<file path="config.mk">
export PLATFORM = asap7
export DESIGN_NAME = store_buffer
export DESIGN_NICKNAME = d
export VERILOG_FILES = /design/src/rtl/store_buf_pkg.sv /design/src/rtl/sb_fifo.sv /design/src/rtl/store_buffer.sv
export SDC_FILE = /design/constraint.sdc
export NUM_CORES = 1
export LEC_CHECK = 0
export ABC_CLOCK_PERIOD_IN_PS = 2530
export BUFFER_PORTS_ARGS = -buffer_cell BUFx2_ASAP7_75t_R
export CORE_MARGIN = 1
export CORE_UTILIZATION = 35
export CORNER = WC
export CTS_CLUSTER_SIZE = 40
export DETAILED_ROUTE_END_ITERATION = 8
export SYNTH_ARGS = -nofsm -noshare
export SYNTH_HDL_FRONTEND = slang
export SYNTH_SLANG_ARGS = --single-unit
</file>
<file path="constraint.sdc">
# times in ps, capacitances in fF
create_clock -name clk -period 2530 [get_ports clk]
set_input_delay 506 -clock clk [delete_from_list [all_inputs] [get_ports clk]]
set_output_delay 506 -clock clk [all_outputs]
set_load 10 [all_outputs]
</file>
<file path="src/rtl/store_buf_pkg.sv">
// Shared types and helpers for the store buffer: entry layout, default depth,
// and the byte-to-word address conversion used by the load lookup.
package store_buf_pkg;

  localparam int SB_DEPTH = 4;
  localparam int SB_AW    = 32;
  localparam int SB_DW    = 32;

  typedef struct packed {
    logic [SB_AW-3:0] addr;
    logic [SB_DW-1:0] data;
  } sb_entry_t;

  function automatic logic [SB_AW-3:0] sb_word_addr(input logic [SB_AW-1:0] byte_addr);
    return byte_addr[SB_AW-1:2];
  endfunction

endpackage

</file>
<file path="src/rtl/sb_fifo.sv">
// Circular entry store for the store buffer. Occupancy is tracked by a count
// register so full and empty never depend on pointer equality.
module sb_fifo #(
  parameter int DEPTH = 4,
  parameter int AW    = 32,
  parameter int DW    = 32
) (
  input  logic                        clk,
  input  logic                        rst,
  input  logic                        enq_i,
  input  logic [AW-3:0]               enq_addr_i,
  input  logic [DW-1:0]               enq_data_i,
  input  logic                        deq_i,
  output logic [$clog2(DEPTH)-1:0]    head_o,
  output logic [DEPTH-1:0]            vld_o,
  output logic [DEPTH-1:0][AW-3:0]    addr_o,
  output logic [DEPTH-1:0][DW-1:0]    data_o,
  output logic [$clog2(DEPTH):0]      count_o,
  output logic                        empty_o,
  output logic                        full_o
);

  localparam int PW = $clog2(DEPTH);

  logic [PW-1:0]             head_q, head_d;
  logic [PW-1:0]             tail_q, tail_d;
  logic [PW:0]               count_q, count_d;
  logic [DEPTH-1:0][AW-3:0]  addr_q;
  logic [DEPTH-1:0][DW-1:0]  data_q;

  always_comb begin
    head_d  = head_q;
    tail_d  = tail_q;
    count_d = count_q;
    if (enq_i) tail_d = tail_q + PW'(1);
    if (deq_i) head_d = head_q + PW'(1);
    case ({enq_i, deq_i})
      2'b10:   count_d = count_q + (PW+1)'(1);
      2'b01:   count_d = count_q - (PW+1)'(1);
      default: count_d = count_q;
    endcase
  end

  always_ff @(posedge clk) begin
    if (rst) begin
      head_q  <= '0;
      tail_q  <= '0;
      count_q <= '0;
    end else begin
      head_q  <= head_d;
      tail_q  <= tail_d;
      count_q <= count_d;
    end
  end

  // Payload needs no reset: entries outside the occupied window are never observed.
  always_ff @(posedge clk) begin
    if (enq_i) begin
      addr_q[tail_q] <= enq_addr_i;
      data_q[tail_q] <= enq_data_i;
    end
  end

  always_comb begin
    logic [PW-1:0] off;
    off   = '0;
    vld_o = '0;
    for (int i = 0; i < DEPTH; i++) begin
      off      = PW'(i) - head_q;
      vld_o[i] = {1'b0, off} < count_q;
    end
  end

  assign head_o  = head_q;
  assign addr_o  = addr_q;
  assign data_o  = data_q;
  assign count_o = count_q;
  assign empty_o = (count_q == '0);
  assign full_o  = (count_q == (PW+1)'(DEPTH));

endmodule

</file>
<file path="src/rtl/store_buffer.sv">
// Write-posting buffer between the memory stage and d_mem. Define
// STORE_BUF_FWD_EN to forward buffered data to hitting loads instead of stalling.
module store_buffer
  import store_buf_pkg::*;
#(
  parameter int DEPTH = SB_DEPTH,
  parameter int AW    = SB_AW,
  parameter int DW    = SB_DW
) (
  input  logic                     clk,
  input  logic                     rst,
  input  logic                     i_we,
  input  logic                     i_re,
  input  logic [AW-1:0]            i_addr,
  input  logic [DW-1:0]            i_wdata,
  output logic [DW-1:0]            o_rdata,
  output logic                     o_stall,
  output logic                     o_mem_we,
  output logic [AW-1:0]            o_mem_addr,
  output logic [DW-1:0]            o_mem_wd,
  input  logic [DW-1:0]            i_mem_rd,
  output logic                     o_empty,
  output logic [$clog2(DEPTH):0]   o_count
);

  localparam int PW = $clog2(DEPTH);

  logic [PW-1:0]             head;
  logic [DEPTH-1:0]          ent_vld;
  logic [DEPTH-1:0][AW-3:0]  ent_addr;
  logic [DEPTH-1:0][DW-1:0]  ent_data;
  logic                      full, empty;
  logic                      load, hit, enq, drain;
  sb_entry_t                 new_ent;

  assign new_ent = '{addr: sb_word_addr(i_addr), data: i_wdata};
  // A simultaneous store and load is handled as a store only.
  assign load    = i_re && !i_we;

`ifdef STORE_BUF_FWD_EN
  logic [DW-1:0] fwd_data;
`endif

  // Walk oldest to youngest so the last match wins.
  always_comb begin
    logic [PW-1:0] idx;
    idx = '0;
    hit = 1'b0;
`ifdef STORE_BUF_FWD_EN
    fwd_data = '0;
`endif
    for (int k = 0; k < DEPTH; k++) begin
      idx = head + PW'(k);
      if (ent_vld[idx] && (ent_addr[idx] == new_ent.addr)) begin
        hit = 1'b1;
`ifdef STORE_BUF_FWD_EN
        fwd_data = ent_data[idx];
`endif
      end
    end
  end

`ifdef STORE_BUF_FWD_EN
  assign o_stall = i_we && full;
  assign drain   = !rst && !empty && !i_re;
  assign o_rdata = (load && hit) ? fwd_data : i_mem_rd;
`else
  // A hitting load waits for the buffer to drain past it, so let the drain use the port.
  assign o_stall = (i_we && full) || (load && hit);
  assign drain   = !rst && !empty && (!i_re || (load && hit));
  assign o_rdata = i_mem_rd;
`endif

  assign enq        = i_we && !full && !o_stall;
  assign o_mem_we   = drain;
  assign o_mem_addr = (i_re && !drain) ? i_addr : {ent_addr[head], 2'b00};
  assign o_mem_wd   = ent_data[head];
  assign o_empty    = empty;

  sb_fifo #(.DEPTH(DEPTH), .AW(AW), .DW(DW)) u_fifo (
    .clk        (clk),
    .rst        (rst),
    .enq_i      (enq),
    .enq_addr_i (new_ent.addr),
    .enq_data_i (new_ent.data),
    .deq_i      (drain),
    .head_o     (head),
    .vld_o      (ent_vld),
    .addr_o     (ent_addr),
    .data_o     (ent_data),
    .count_o    (o_count),
    .empty_o    (empty),
    .full_o     (full)
  );

endmodule
</file>
==> results.py, run 1 <==
metrics = {
    "die": {
        "initial_core_util": 0.352,
        "dieArea_sq_um": 912,
        "rows": 104,
        "die_y_um": 30.2,
        "ioPinCount": 202,
        "core_sq_um": 790,
        "die_w_um": 30.2,
    },
    "clock_network": {
        "cts-resized-gates": 0,
        "clock_latency_ps": 135,
        "htreeDepth": 1,
        "cts_tree": "done",
        "cts_buffers": 18,
        "cts_root_buffer": "BUFx8",
        "cts_num_sinks": 255,
        "clk_pin_slew_ps": 24,
        "ctsHoldBuffers": 0,
        "ctsLongestPathBuffers": 3,
        "postCtsSetupBuffers": 0,
    },
    "drt": {
        "drt-vias-per-instance": 8.40,
        "wl_per_cell_um": 3.02,
        "wirelength_um": 7960,
        "drtIter0Drc": 665,
        "first_pass_iters": 5,
        "drc": 0,
        "ant_nets": 0,
        "vias": 22155,
    },
    "worst_setup_path": {
        "cp.arrival_ps": 1498,
        "cp-start-kind": "flip-flop",
        "r2r-start": "u_fifo.head_o[0]",
        "ff2ff_setup_slack_ps": 1390,
        "startpoint": "u_fifo.head_o[0]",
        "cp.required_ps": 2024,
        "regToRegEndpoint": "u_fifo.count_o[2]",
        "rr_worst_depth": 12,
        "crit_type": "reg2out",
        "cp_max_fo": 49,
        "end_kind": "primary output",
        "endpoint": "o_mem_addr[7]",
    },
    "timing": {
        "period_minus_slack_ps": 2004,
        "report.final.slew_viol_count": 0,
        "rsz0062_at_grt": "no",
        "fin_crit_sh": 0.792,
        "hold_violations": 0,
        "setup_slack_ps": 526,
        "fmax_ghz": 0.499,
        "setup_viol": 0,
        "max_slew_margin": 0.134,
        "fin_skew_ps": 13.5,
        "fin_tns_setup_ps": 0,
        "worst_pin_slew_ps": 277,
    },
    "pwr": {
        "switching_share": 0.434,
        "p_per_area_nw_per_um2": 2660,
        "p_int_uw": 434,
        "ir_drop_v": 0.000708,
        "switching_power_uw": 335,
        "power_leakage_nw": 3290,
        "pwr-share-seq": 0.271,
        "power_frac_comb": 0.616,
        "finalPower_uw": 771,
        "clkPwrFrac": 0.113,
    },
    "grt": {
        "grt-ovfl-total": 0,
        "grt_pass1_wl_um": 11500,
        "grtUsageTotal": 0.102,
        "grt_start_max_net_pins": 101,
        "first_global_vias": 19534,
    },
    "cells_and_area": {
        "final_layout_size_suffix_gt1_frac": 0.308,
        "syn2layout_area_growth_pct": 4.33,
        "fin_nets": 2464,
        "diodes": 0,
    },
    "synthesis": {
        "yosys.cell_types.count": 38,
        "syn_avg_cell_area_sq_um": 0.116,
        "syn_area_sq_um": 278,
        "ys_ff_latch": 255,
        "synthCells": 2406,
        "syn_nets": 2506,
        "ys_seq_area_frac": 0.267,
        "synth_warnings": 1,
    },
    "place": {
        "hpwl_um": 5780,
        "place_congestion": 0.735,
        "pre_cts_ws_ps": 653,
        "portBuffers": 137,
    },
    "run": {
        "drv_cap": 0,
    },
    "outcome": {
        "status": "complete, no violations",
    },
    "min_path": {
        "min_path_type": "reg2reg",
    },
}
[stage by stage]
stage	util	hold slack (ps)	cell area [sq um]	cells
after floorplan	-	100	278	2406
after global placement	0.356	104	281	2604
after detailed placement	0.356	104	281	2604
after CTS	0.367	105	290	2635
after global routing	0.367	109	290	2636
final	0.367	104	290	2636
[cell usage after synthesis, drive strengths merged]
cell      n  area [sq um]
AO211    12          2.80
NAND2   131          11.5
AOI221    2         0.408
OA21     49          5.00
INV     125          5.48
AO221    26          3.79
AND2    241          21.1
OR2      65          5.69
BUF     226          16.9
NOR3     18          2.89
AND4      3         0.306
AOI211   14          2.45
AO22     42          5.51
XOR2      1         0.160
OAI22    21          3.06
AOI21    42          4.90
OAI21    68          7.93
OA22      3         0.437
NAND3     3         0.481
OA211    90          10.5
AO32     11          1.28
AO21    443          38.8
OA33      2         0.292
OR5      44          5.13
OR4      52          5.32
OR3      25          2.19
XNOR2    67          10.7
AOI22     4         0.583
AO33      1         0.146
NOR2    273          23.9
AND5      6         0.700
DFFHQN  255          74.4
AND3     41          3.59
[per-layer routing]
metal,wire (um),vias to the layer above,global-route usage
M7,10,-,0.00117
M6,29,7,0.00354
M5,288,25,0.0229
M4,937,258,0.0356
M3,3650,1522,0.198
M2,3050,12101,0.236
M1,-,8242,-
[placed cells by master, fill, tap and decap left out, drive strengths merged, types with 14 or more instances in the layout]
cell,netlist,final
AO221,26,26
OA211,90,90
AOI211,14,14
DFFHQN,255,255
BUF,226,190
NAND2,131,131
AO21,443,443
OR3,25,25
AOI21,42,42
OR2,65,65
XNOR2,67,67
AO22,42,42
OR5,44,44
NOR3,18,18
OAI21,68,68
NOR2,273,273
INV,125,128
OA21,49,49
AND2,241,241
AND3,41,41
OAI22,21,21
OR4,52,52
[worst max-delay path, cell delays in order (launching register included)]
cell	delay, ps
DFFHQNx3	187
INVx6	85
BUFx24	75
BUFx2	130
AO21x1	89
NOR2x1	47
OR5x1	69
OR4x1	61
OR5x1	74
OA33x2	68
AO211x2	61
NAND2x1	102
BUFx2	119
OA21x2	59
BUFx2	58
[flip-flops by register name, indices dropped and copies added, names as in the netlist]
register / flops
u_fifo.count_o: 3
u_fifo.addr_o: 120
u_fifo.data_o: 128
u_fifo.head_o: 2
u_fifo.tail_q: 2
[how the worst min path moves through the flow]
stage                                   from                  to  slack, ps  cells past startpoint
after floorplan           u_fifo.addr_o[119]  u_fifo.addr_o[119]        100                      2
after global placement    u_fifo.addr_o[119]  u_fifo.addr_o[119]        104                      2
after detailed placement  u_fifo.addr_o[119]  u_fifo.addr_o[119]        104                      2
after CTS                 u_fifo.addr_o[119]  u_fifo.addr_o[119]        105                      2
after global routing      u_fifo.addr_o[119]  u_fifo.addr_o[119]        109                      2
final                     u_fifo.addr_o[119]  u_fifo.addr_o[119]        104                      2
[area by class of cell]
cell class | count | area, sq um
sequential | 255 | 74.4
timing repair buffer | 164 | 12.7
tap | 261 | 7.61
clock buffer | 26 | 7.17
fill | 3833 | 500
inverter | 125 | 5.58
multi-input combinational | 1800 | 182
clock inverter | 5 | 1.21
[power groups by stage]
stage | clock, mW | sequential [mW] | combinational [mW]
2_1_floorplan | 0 | 0.205 | 0.410
3_3_place_gp | 0 | 0.211 | 0.464
3_5_place_dp | 0 | 0.212 | 0.467
4_1_cts | 0.0884 | 0.209 | 0.469
5_1_grt | 0.0915 | 0.212 | 0.491
6_report | 0.0875 | 0.209 | 0.475
[cells by family (layout without fill, tap and decap cells)]
| logic type | after synthesis | in the layout | share of synthesized area |
|---|---|---|---|
| compound gates | 830 | 830 | 0.316 |
| xor+xnor | 68 | 68 | 0.0392 |
| buf+inv | 351 | 320 | 0.0803 |
| flops | 255 | 255 | 0.267 |
| simple gates | 902 | 902 | 0.298 |
Note: power is estimated with default switching activity, not from simulation.
==> inputs of run 2 (changes only) <==
- ABC_CLOCK_PERIOD_IN_PS: 2530 -> 1970
- clock period: 2530 -> 1970 ps (I/O delays scaled with it)
==> run 2 against run 1 <==
Against the previous run: the flow now finishes with violations (max-slew violations); hold slack better by 0.52 ps; via count is 0.27% lower; cell count hardly changed; cell area stayed put; sequential power is 28% higher; largest power group unchanged.
==> results.py, run 2 (synthesized netlist as in run 1, its figures left out) <==
metrics = {
    "place": {
        "hpwl_um": 5740,
        "pre_cts_ws_ps": 330,
        "place_congestion": 0.724,
        "portBuffers": 137,
    },
    "cells_and_area": {
        "fillers": 3839,
        "layout_commonest_cell": "AO21x1",
        "syn2layout_area_growth_pct": 4.33,
        "diodes": 0,
        "final_layout_size_suffix_gt1_frac": 0.309,
        "final_cell_mix": "AO21x1 (443), NOR2x1 (273), DFFHQNx1 (253), AND2x2 (241), BUFx2 (150)",
        "fin_nets": 2464,
        "largest_register_ffs": 128,
    },
    "clock_network": {
        "clock_latency_ps": 133,
        "cts_tree": "done",
        "postCtsSetupBuffers": 0,
        "cts_num_sinks": 255,
        "cts-resized-gates": 0,
        "clk_pin_slew_ps": 23,
        "htreeDepth": 1,
        "ctsLongestPathBuffers": 3,
        "ctsHoldBuffers": 0,
        "cts_buffers": 19,
        "cts_root_buffer": "BUFx8",
    },
    "timing": {
        "rsz0062_at_grt": "no",
        "fin_crit_sh": 0.884,
        "fin_tns_setup_ps": 0,
        "fin_skew_ps": 14.8,
        "max_slew_margin": -0.00373,
        "fmax_ghz": 0.574,
        "worst_pin_slew_ps": 321,
        "setup_viol": 0,
        "report.final.slew_viol_count": 15,
        "setup_slack_ps": 228,
        "hold_violations": 0,
        "period_minus_slack_ps": 1742,
    },
    "drt": {
        "ant_nets": 0,
        "first_pass_iters": 4,
        "drc": 0,
        "wl_per_cell_um": 2.97,
        "drt-vias-per-instance": 8.38,
        "drtIter0Drc": 629,
        "wirelength_um": 7840,
        "vias": 22096,
    },
    "worst_setup_path": {
        "cp-start-kind": "flip-flop",
        "r2r-start": "u_fifo.head_o[0]",
        "end_kind": "primary output",
        "cp.required_ps": 1576,
        "regToRegEndpoint": "u_fifo.count_o[2]",
        "crit_type": "reg2out",
        "cp.arrival_ps": 1348,
        "cp_max_fo": 64,
        "startpoint": "u_fifo.head_o[1]",
        "ff2ff_setup_slack_ps": 943,
        "rr_worst_depth": 11,
    },
    "die": {
        "rows": 104,
        "dieArea_sq_um": 912,
        "die_y_um": 30.2,
        "ioPinCount": 202,
        "core_sq_um": 790,
        "initial_core_util": 0.352,
        "die_w_um": 30.2,
    },
    "min_path": {
        "min_from": "u_fifo.addr_o[119]",
        "holdPathStages": 2,
        "min_path_type": "reg2reg",
        "worstHoldEndpoint": "u_fifo.addr_o[119]",
    },
    "grt": {
        "grt_pass1_wl_um": 11400,
        "first_global_vias": 19152,
        "grtUsageTotal": 0.101,
        "grt_start_max_net_pins": 98,
        "grt-ovfl-total": 0,
    },
    "outcome": {
        "violations": "max-slew violations",
        "status": "complete, but fails checks",
    },
    "pwr": {
        "ir_drop_v": 0.000890,
        "finalPower_uw": 989,
        "p_per_area_nw_per_um2": 3410,
        "power_leakage_nw": 3280,
    },
    "run": {
        "drv_cap": 0,
    },
}
-- run 2: cell types whose count changed in the layout (fill, tap and decap cells not counted), moves of 2 or more --
cell | previous run | this run
BUFx5 | 4 | 1
BUFx2 | 146 | 150
BUFx4f | 3 | 1
BUFx24 | 3 | 1
BUFx3 | 12 | 7
BUFx6f | 1 | 7
BUFx10 | 3 | 5
-- run 2: layer usage --
| metal | vias up | routed length, um | GRT usage | share of wire |
|---|---|---|---|---|
| M6 | 6 | 19 | 0.00166 | 0.0024 |
| M3 | 1484 | 3570 | 0.192 | 0.46 |
| M1 | 8244 | - | - | - |
| M2 | 12072 | 3040 | 0.239 | 0.39 |
| M4 | 263 | 929 | 0.0362 | 0.12 |
| M5 | 27 | 266 | 0.0210 | 0.034 |
| M7 | - | 13 | 0.00141 | 0.0017 |
-- run 2: layout make-up --
cell class                      instances  area (sq um)  share of cell area
Multi-Input combinational cell       1800           182               0.625
Sequential cell                       255          74.4               0.256
Timing Repair Buffer                  163          12.5              0.0432
Tap cell                              261          7.61              0.0262
Clock buffer                           28          7.38              0.0254
Inverter                              125          5.58              0.0192
Clock inverter                          6          1.21             0.00417
-- run 2: metrics by stage --
| step | hold WS (ps) | util | instances | cell area (sq um) |
|---|---|---|---|---|
| floorplan | 100 | - | 2406 | 278 |
| global placement | 103 | 0.357 | 2604 | 282 |
| detailed placement | 103 | 0.357 | 2604 | 282 |
| CTS | 104 | 0.367 | 2638 | 290 |
| global route | 106 | 0.367 | 2638 | 290 |
| finish | 104 | 0.367 | 2638 | 290 |
-- run 2: how the worst max path moves through the flow --
stage / end / slack (ps) / depth (start not counted)
2_1_floorplan: o_mem_addr[13] / 565 / 12
3_3_place_gp: o_mem_addr[7] / 338 / 13
3_5_place_dp: o_mem_addr[4] / 330 / 13
4_1_cts: o_mem_addr[4] / 233 / 13
5_1_grt: o_mem_addr[4] / 189 / 13
6_report: o_mem_addr[4] / 228 / 13
-- run 2: worst max-delay path: stages, from the launching register on --
cell      delay [ps]
DFFHQNx3         201
INVx4            147
BUFx6f            96
OA211x2           54
AOI211x1          24
OR5x1             82
OR4x1             61
OR5x1             75
OA33x2            72
AO211x2          115
NAND2x1           50
BUFx2             90
OA21x2            57
BUFx2             58
-- run 2: where the power goes --
part | internal (mW) | total (mW) | switching (mW) | leakage [nW]
clock network | 0.0636 | 0.113 | 0.0496 | 172
registers | 0.218 | 0.268 | 0.0490 | 770
logic | 0.276 | 0.607 | 0.330 | 2340
==> inputs of run 3 (changes only) <==
- ABC_AREA: unset -> 1
==> run 3 against run 2 <==
Against the previous run: the flow now finishes without violations; first-iteration DRC count is 27% lower; largest power group unchanged; largest cell class unchanged; setup slack worse by 130 ps; sequential power is 10% lower; critical path depth is 6 higher.
==> results.py, run 3 <==
metrics = {
    "clock_network": {
        "cts_tree": "done",
        "cts_root_buffer": "BUFx8",
        "ctsLongestPathBuffers": 3,
        "postCtsSetupBuffers": 0,
        "cts_buffers": 18,
        "clk_pin_slew_ps": 26,
        "ctsHoldBuffers": 0,
        "cts_num_sinks": 255,
        "htreeDepth": 1,
        "clock_latency_ps": 137,
        "cts-resized-gates": 0,
    },
    "grt": {
        "grtUsageTotal": 0.0919,
        "top_usage_layer": "M2",
        "grt_pass1_wl_um": 12800,
        "grt-ovfl-total": 0,
        "grt_start_max_net_pins": 82,
        "use_m4": 0.0173,
        "first_global_vias": 22059,
        "grt_use_m2": 0.232,
        "use_m3": 0.181,
    },
    "die": {
        "die_w_um": 33.3,
        "die_y_um": 33.3,
        "rows": 115,
        "dieArea_sq_um": 1110,
        "initial_core_util": 0.353,
        "core_sq_um": 969,
        "ioPinCount": 202,
    },
    "drt": {
        "wirelength_um": 8650,
        "wirelength_m2_um": 3680,
        "wl_per_cell_um": 2.54,
        "wl_m4_um": 677,
        "drtIter0Drc": 462,
        "first_pass_iters": 4,
        "drc": 0,
        "drt-vias-per-instance": 7.47,
        "vias": 25443,
        "ant_nets": 0,
        "m3WireLength_um": 4070,
    },
    "worst_setup_path": {
        "cp.required_ps": 1576,
        "cp.arrival_ps": 1474,
        "crit_chain": "BUFx6f, BUFx5, NAND2x1, OAI21x1, NOR2x1, NOR2x1, XOR2x2, NOR2x1, NAND2x1, NOR2x1, NAND2x1, OAI21x1, OAI21x1, AOI21x1, NOR2x2, INVx2, OA21x2, AO21x1, BUFx2",
        "crit_type": "reg2out",
        "crit_slowest_cell": "DFFHQNx3",
        "cp_slowest_stage_delay_ps": 198,
        "cp_max_fo": 81,
        "critPathMostFrequentCell": "NOR2x1",
        "cp-start-kind": "flip-flop",
        "end_kind": "primary output",
    },
    "pwr": {
        "pwr-share-seq": 0.301,
        "p_per_area_nw_per_um2": 2260,
        "switching_power_uw": 367,
        "power_frac_comb": 0.552,
        "clkPwrFrac": 0.147,
        "ir_drop_v": 0.000764,
        "switching_share": 0.460,
        "power_leakage_nw": 3580,
        "p_int_uw": 427,
    },
    "timing": {
        "fin_crit_sh": 0.948,
        "rsz0062_at_grt": "no",
        "period_minus_slack_ps": 1868,
        "setup_viol": 0,
        "fin_tns_setup_ps": 0,
        "fin_skew_ps": 17.6,
        "worst_pin_slew_ps": 275,
        "hold_slack_ps": 105,
        "report.final.slew_viol_count": 0,
        "fmax_ghz": 0.535,
        "hold_violations": 0,
        "max_slew_margin": 0.140,
    },
    "cells_and_area": {
        "syn2layout_area_growth_pct": 3.25,
        "fin_nets": 3205,
        "diodes": 0,
        "design_area_sq_um": 353,
        "largest_register_ffs": 128,
        "final_layout_size_suffix_gt1_frac": 0.0985,
        "layout_commonest_cell": "NAND2x1",
        "fillers": 5053,
        "final_cell_mix": "NAND2x1 (707), NOR2x1 (616), AO21x1 (409), OAI21x1 (313), AOI21x1 (298)",
        "fin_cells": 3405,
    },
    "synthesis": {
        "yosys.cell_types.count": 25,
        "synth_warnings": 1,
        "synth_area_leaders": "DFFHQNx1 (22%), NAND2x1 (18%), NOR2x1 (16%)",
        "synthCells": 3160,
        "synthTopCellsByCount": "NAND2x1 (707), NOR2x1 (616), AO21x1 (409), OAI21x1 (313), AOI21x1 (298)",
        "syn_area_sq_um": 342,
        "synth_most_common_cell": "NAND2x1",
        "synth_top_area_cell": "DFFHQNx1",
        "ys_ff_latch": 255,
        "ys_seq_area_frac": 0.217,
        "synth_top_flop_cell": "DFFHQNx1",
        "syn_avg_cell_area_sq_um": 0.108,
        "synth_top_area_frac": 0.217,
        "ys_async_sr_fraction": 0,
        "syn_nets": 3260,
    },
    "place": {
        "portBuffers": 137,
        "dp_cells": 3373,
        "hpwl_um": 6430,
        "place_area_sq_um": 344,
        "place_congestion": 0.600,
    },
    "run": {
        "drv_cap": 0,
    },
    "min_path": {
        "min_path_type": "reg2reg",
    },
    "outcome": {
        "status": "complete, no violations",
    },
}
-- run 3: changes by cell type in the layout (fill, tap and decap cells not counted), sizes merged, moves of 27 or more --
cell / previous run / this run
OR4: 52 / 0
OA211: 90 / 0
AO22: 42 / 0
AND2: 241 / 29
XNOR2: 67 / 1
OR2: 65 / 24
AOI21: 42 / 298
OR5: 44 / 0
AO21: 443 / 415
OAI21: 68 / 313
INV: 129 / 164
AND3: 41 / 14
NOR2: 273 / 617
NAND2: 131 / 707
-- run 3: worst paths after layout --
path,start,endpoint,slack [ps],cells after the start
worst max-delay path,u_fifo.head_o[0],o_mem_addr[3],102,19
worst min-delay path,u_fifo.data_o[97],u_fifo.data_o[97],105,2
worst max register to register,u_fifo.head_o[0],u_fifo.count_o[2],868,19
worst min register to register,u_fifo.data_o[97],u_fifo.data_o[97],105,2
-- run 3: kinds of logic after synthesis --
family                    synth area share
xor gates and xnor gates           0.00656
AOI/OAI and AO/OA                    0.322
and+or+nand+nor                      0.374
DFF                                  0.217
buffers and inverters               0.0800
-- run 3: cell type report --
type	count	area (sq um)	share of cell area
Inverter	161	7.20	0.0204
Clock buffer	27	7.65	0.0217
Multi-Input combinational cell	2497	240	0.681
Clock inverter	5	1.21	0.00343
Sequential cell	255	74.4	0.211
Timing Repair Buffer	172	14.0	0.0395
Tap cell	288	8.40	0.0238
-- run 3: stage by stage --
stage	util	worst slack (ps)	total power [mW]
after global routing	0.365	33.4	0.829
after detailed placement	0.355	276	0.683
after CTS	0.365	127	0.800
after floorplan	-	607	0.630
after global placement	0.355	278	0.682
final	0.365	102	0.798
-- run 3: critical path, delay by kind of cell (launching register included) --
family | cells | cell delay [ps]
buffers and inverters | 4 | 467
AOI/OAI and AO/OA | 6 | 241
xor gates and xnor gates | 1 | 46
DFF | 1 | 198
and+or+nand+nor | 8 | 279
-- run 3: layer usage --
| metal | share of wire | vias up |
|---|---|---|
| M6 | 0.00012 | 0 |
| M5 | 0.026 | 12 |
| M3 | 0.47 | 1119 |
| M1 | - | 10078 |
| M2 | 0.43 | 14072 |
| M7 | 0 | - |
| M4 | 0.078 | 162 |
-- run 3: power groups by stage --
stage          registers, mW  logic [mW]  clock network [mW]
2_1_floorplan          0.238       0.392                   0
3_3_place_gp           0.245       0.437                   0
3_5_place_dp           0.244       0.439                   0
4_1_cts                0.241       0.440               0.119
5_1_grt                0.244       0.462               0.123
6_report               0.241       0.440               0.117
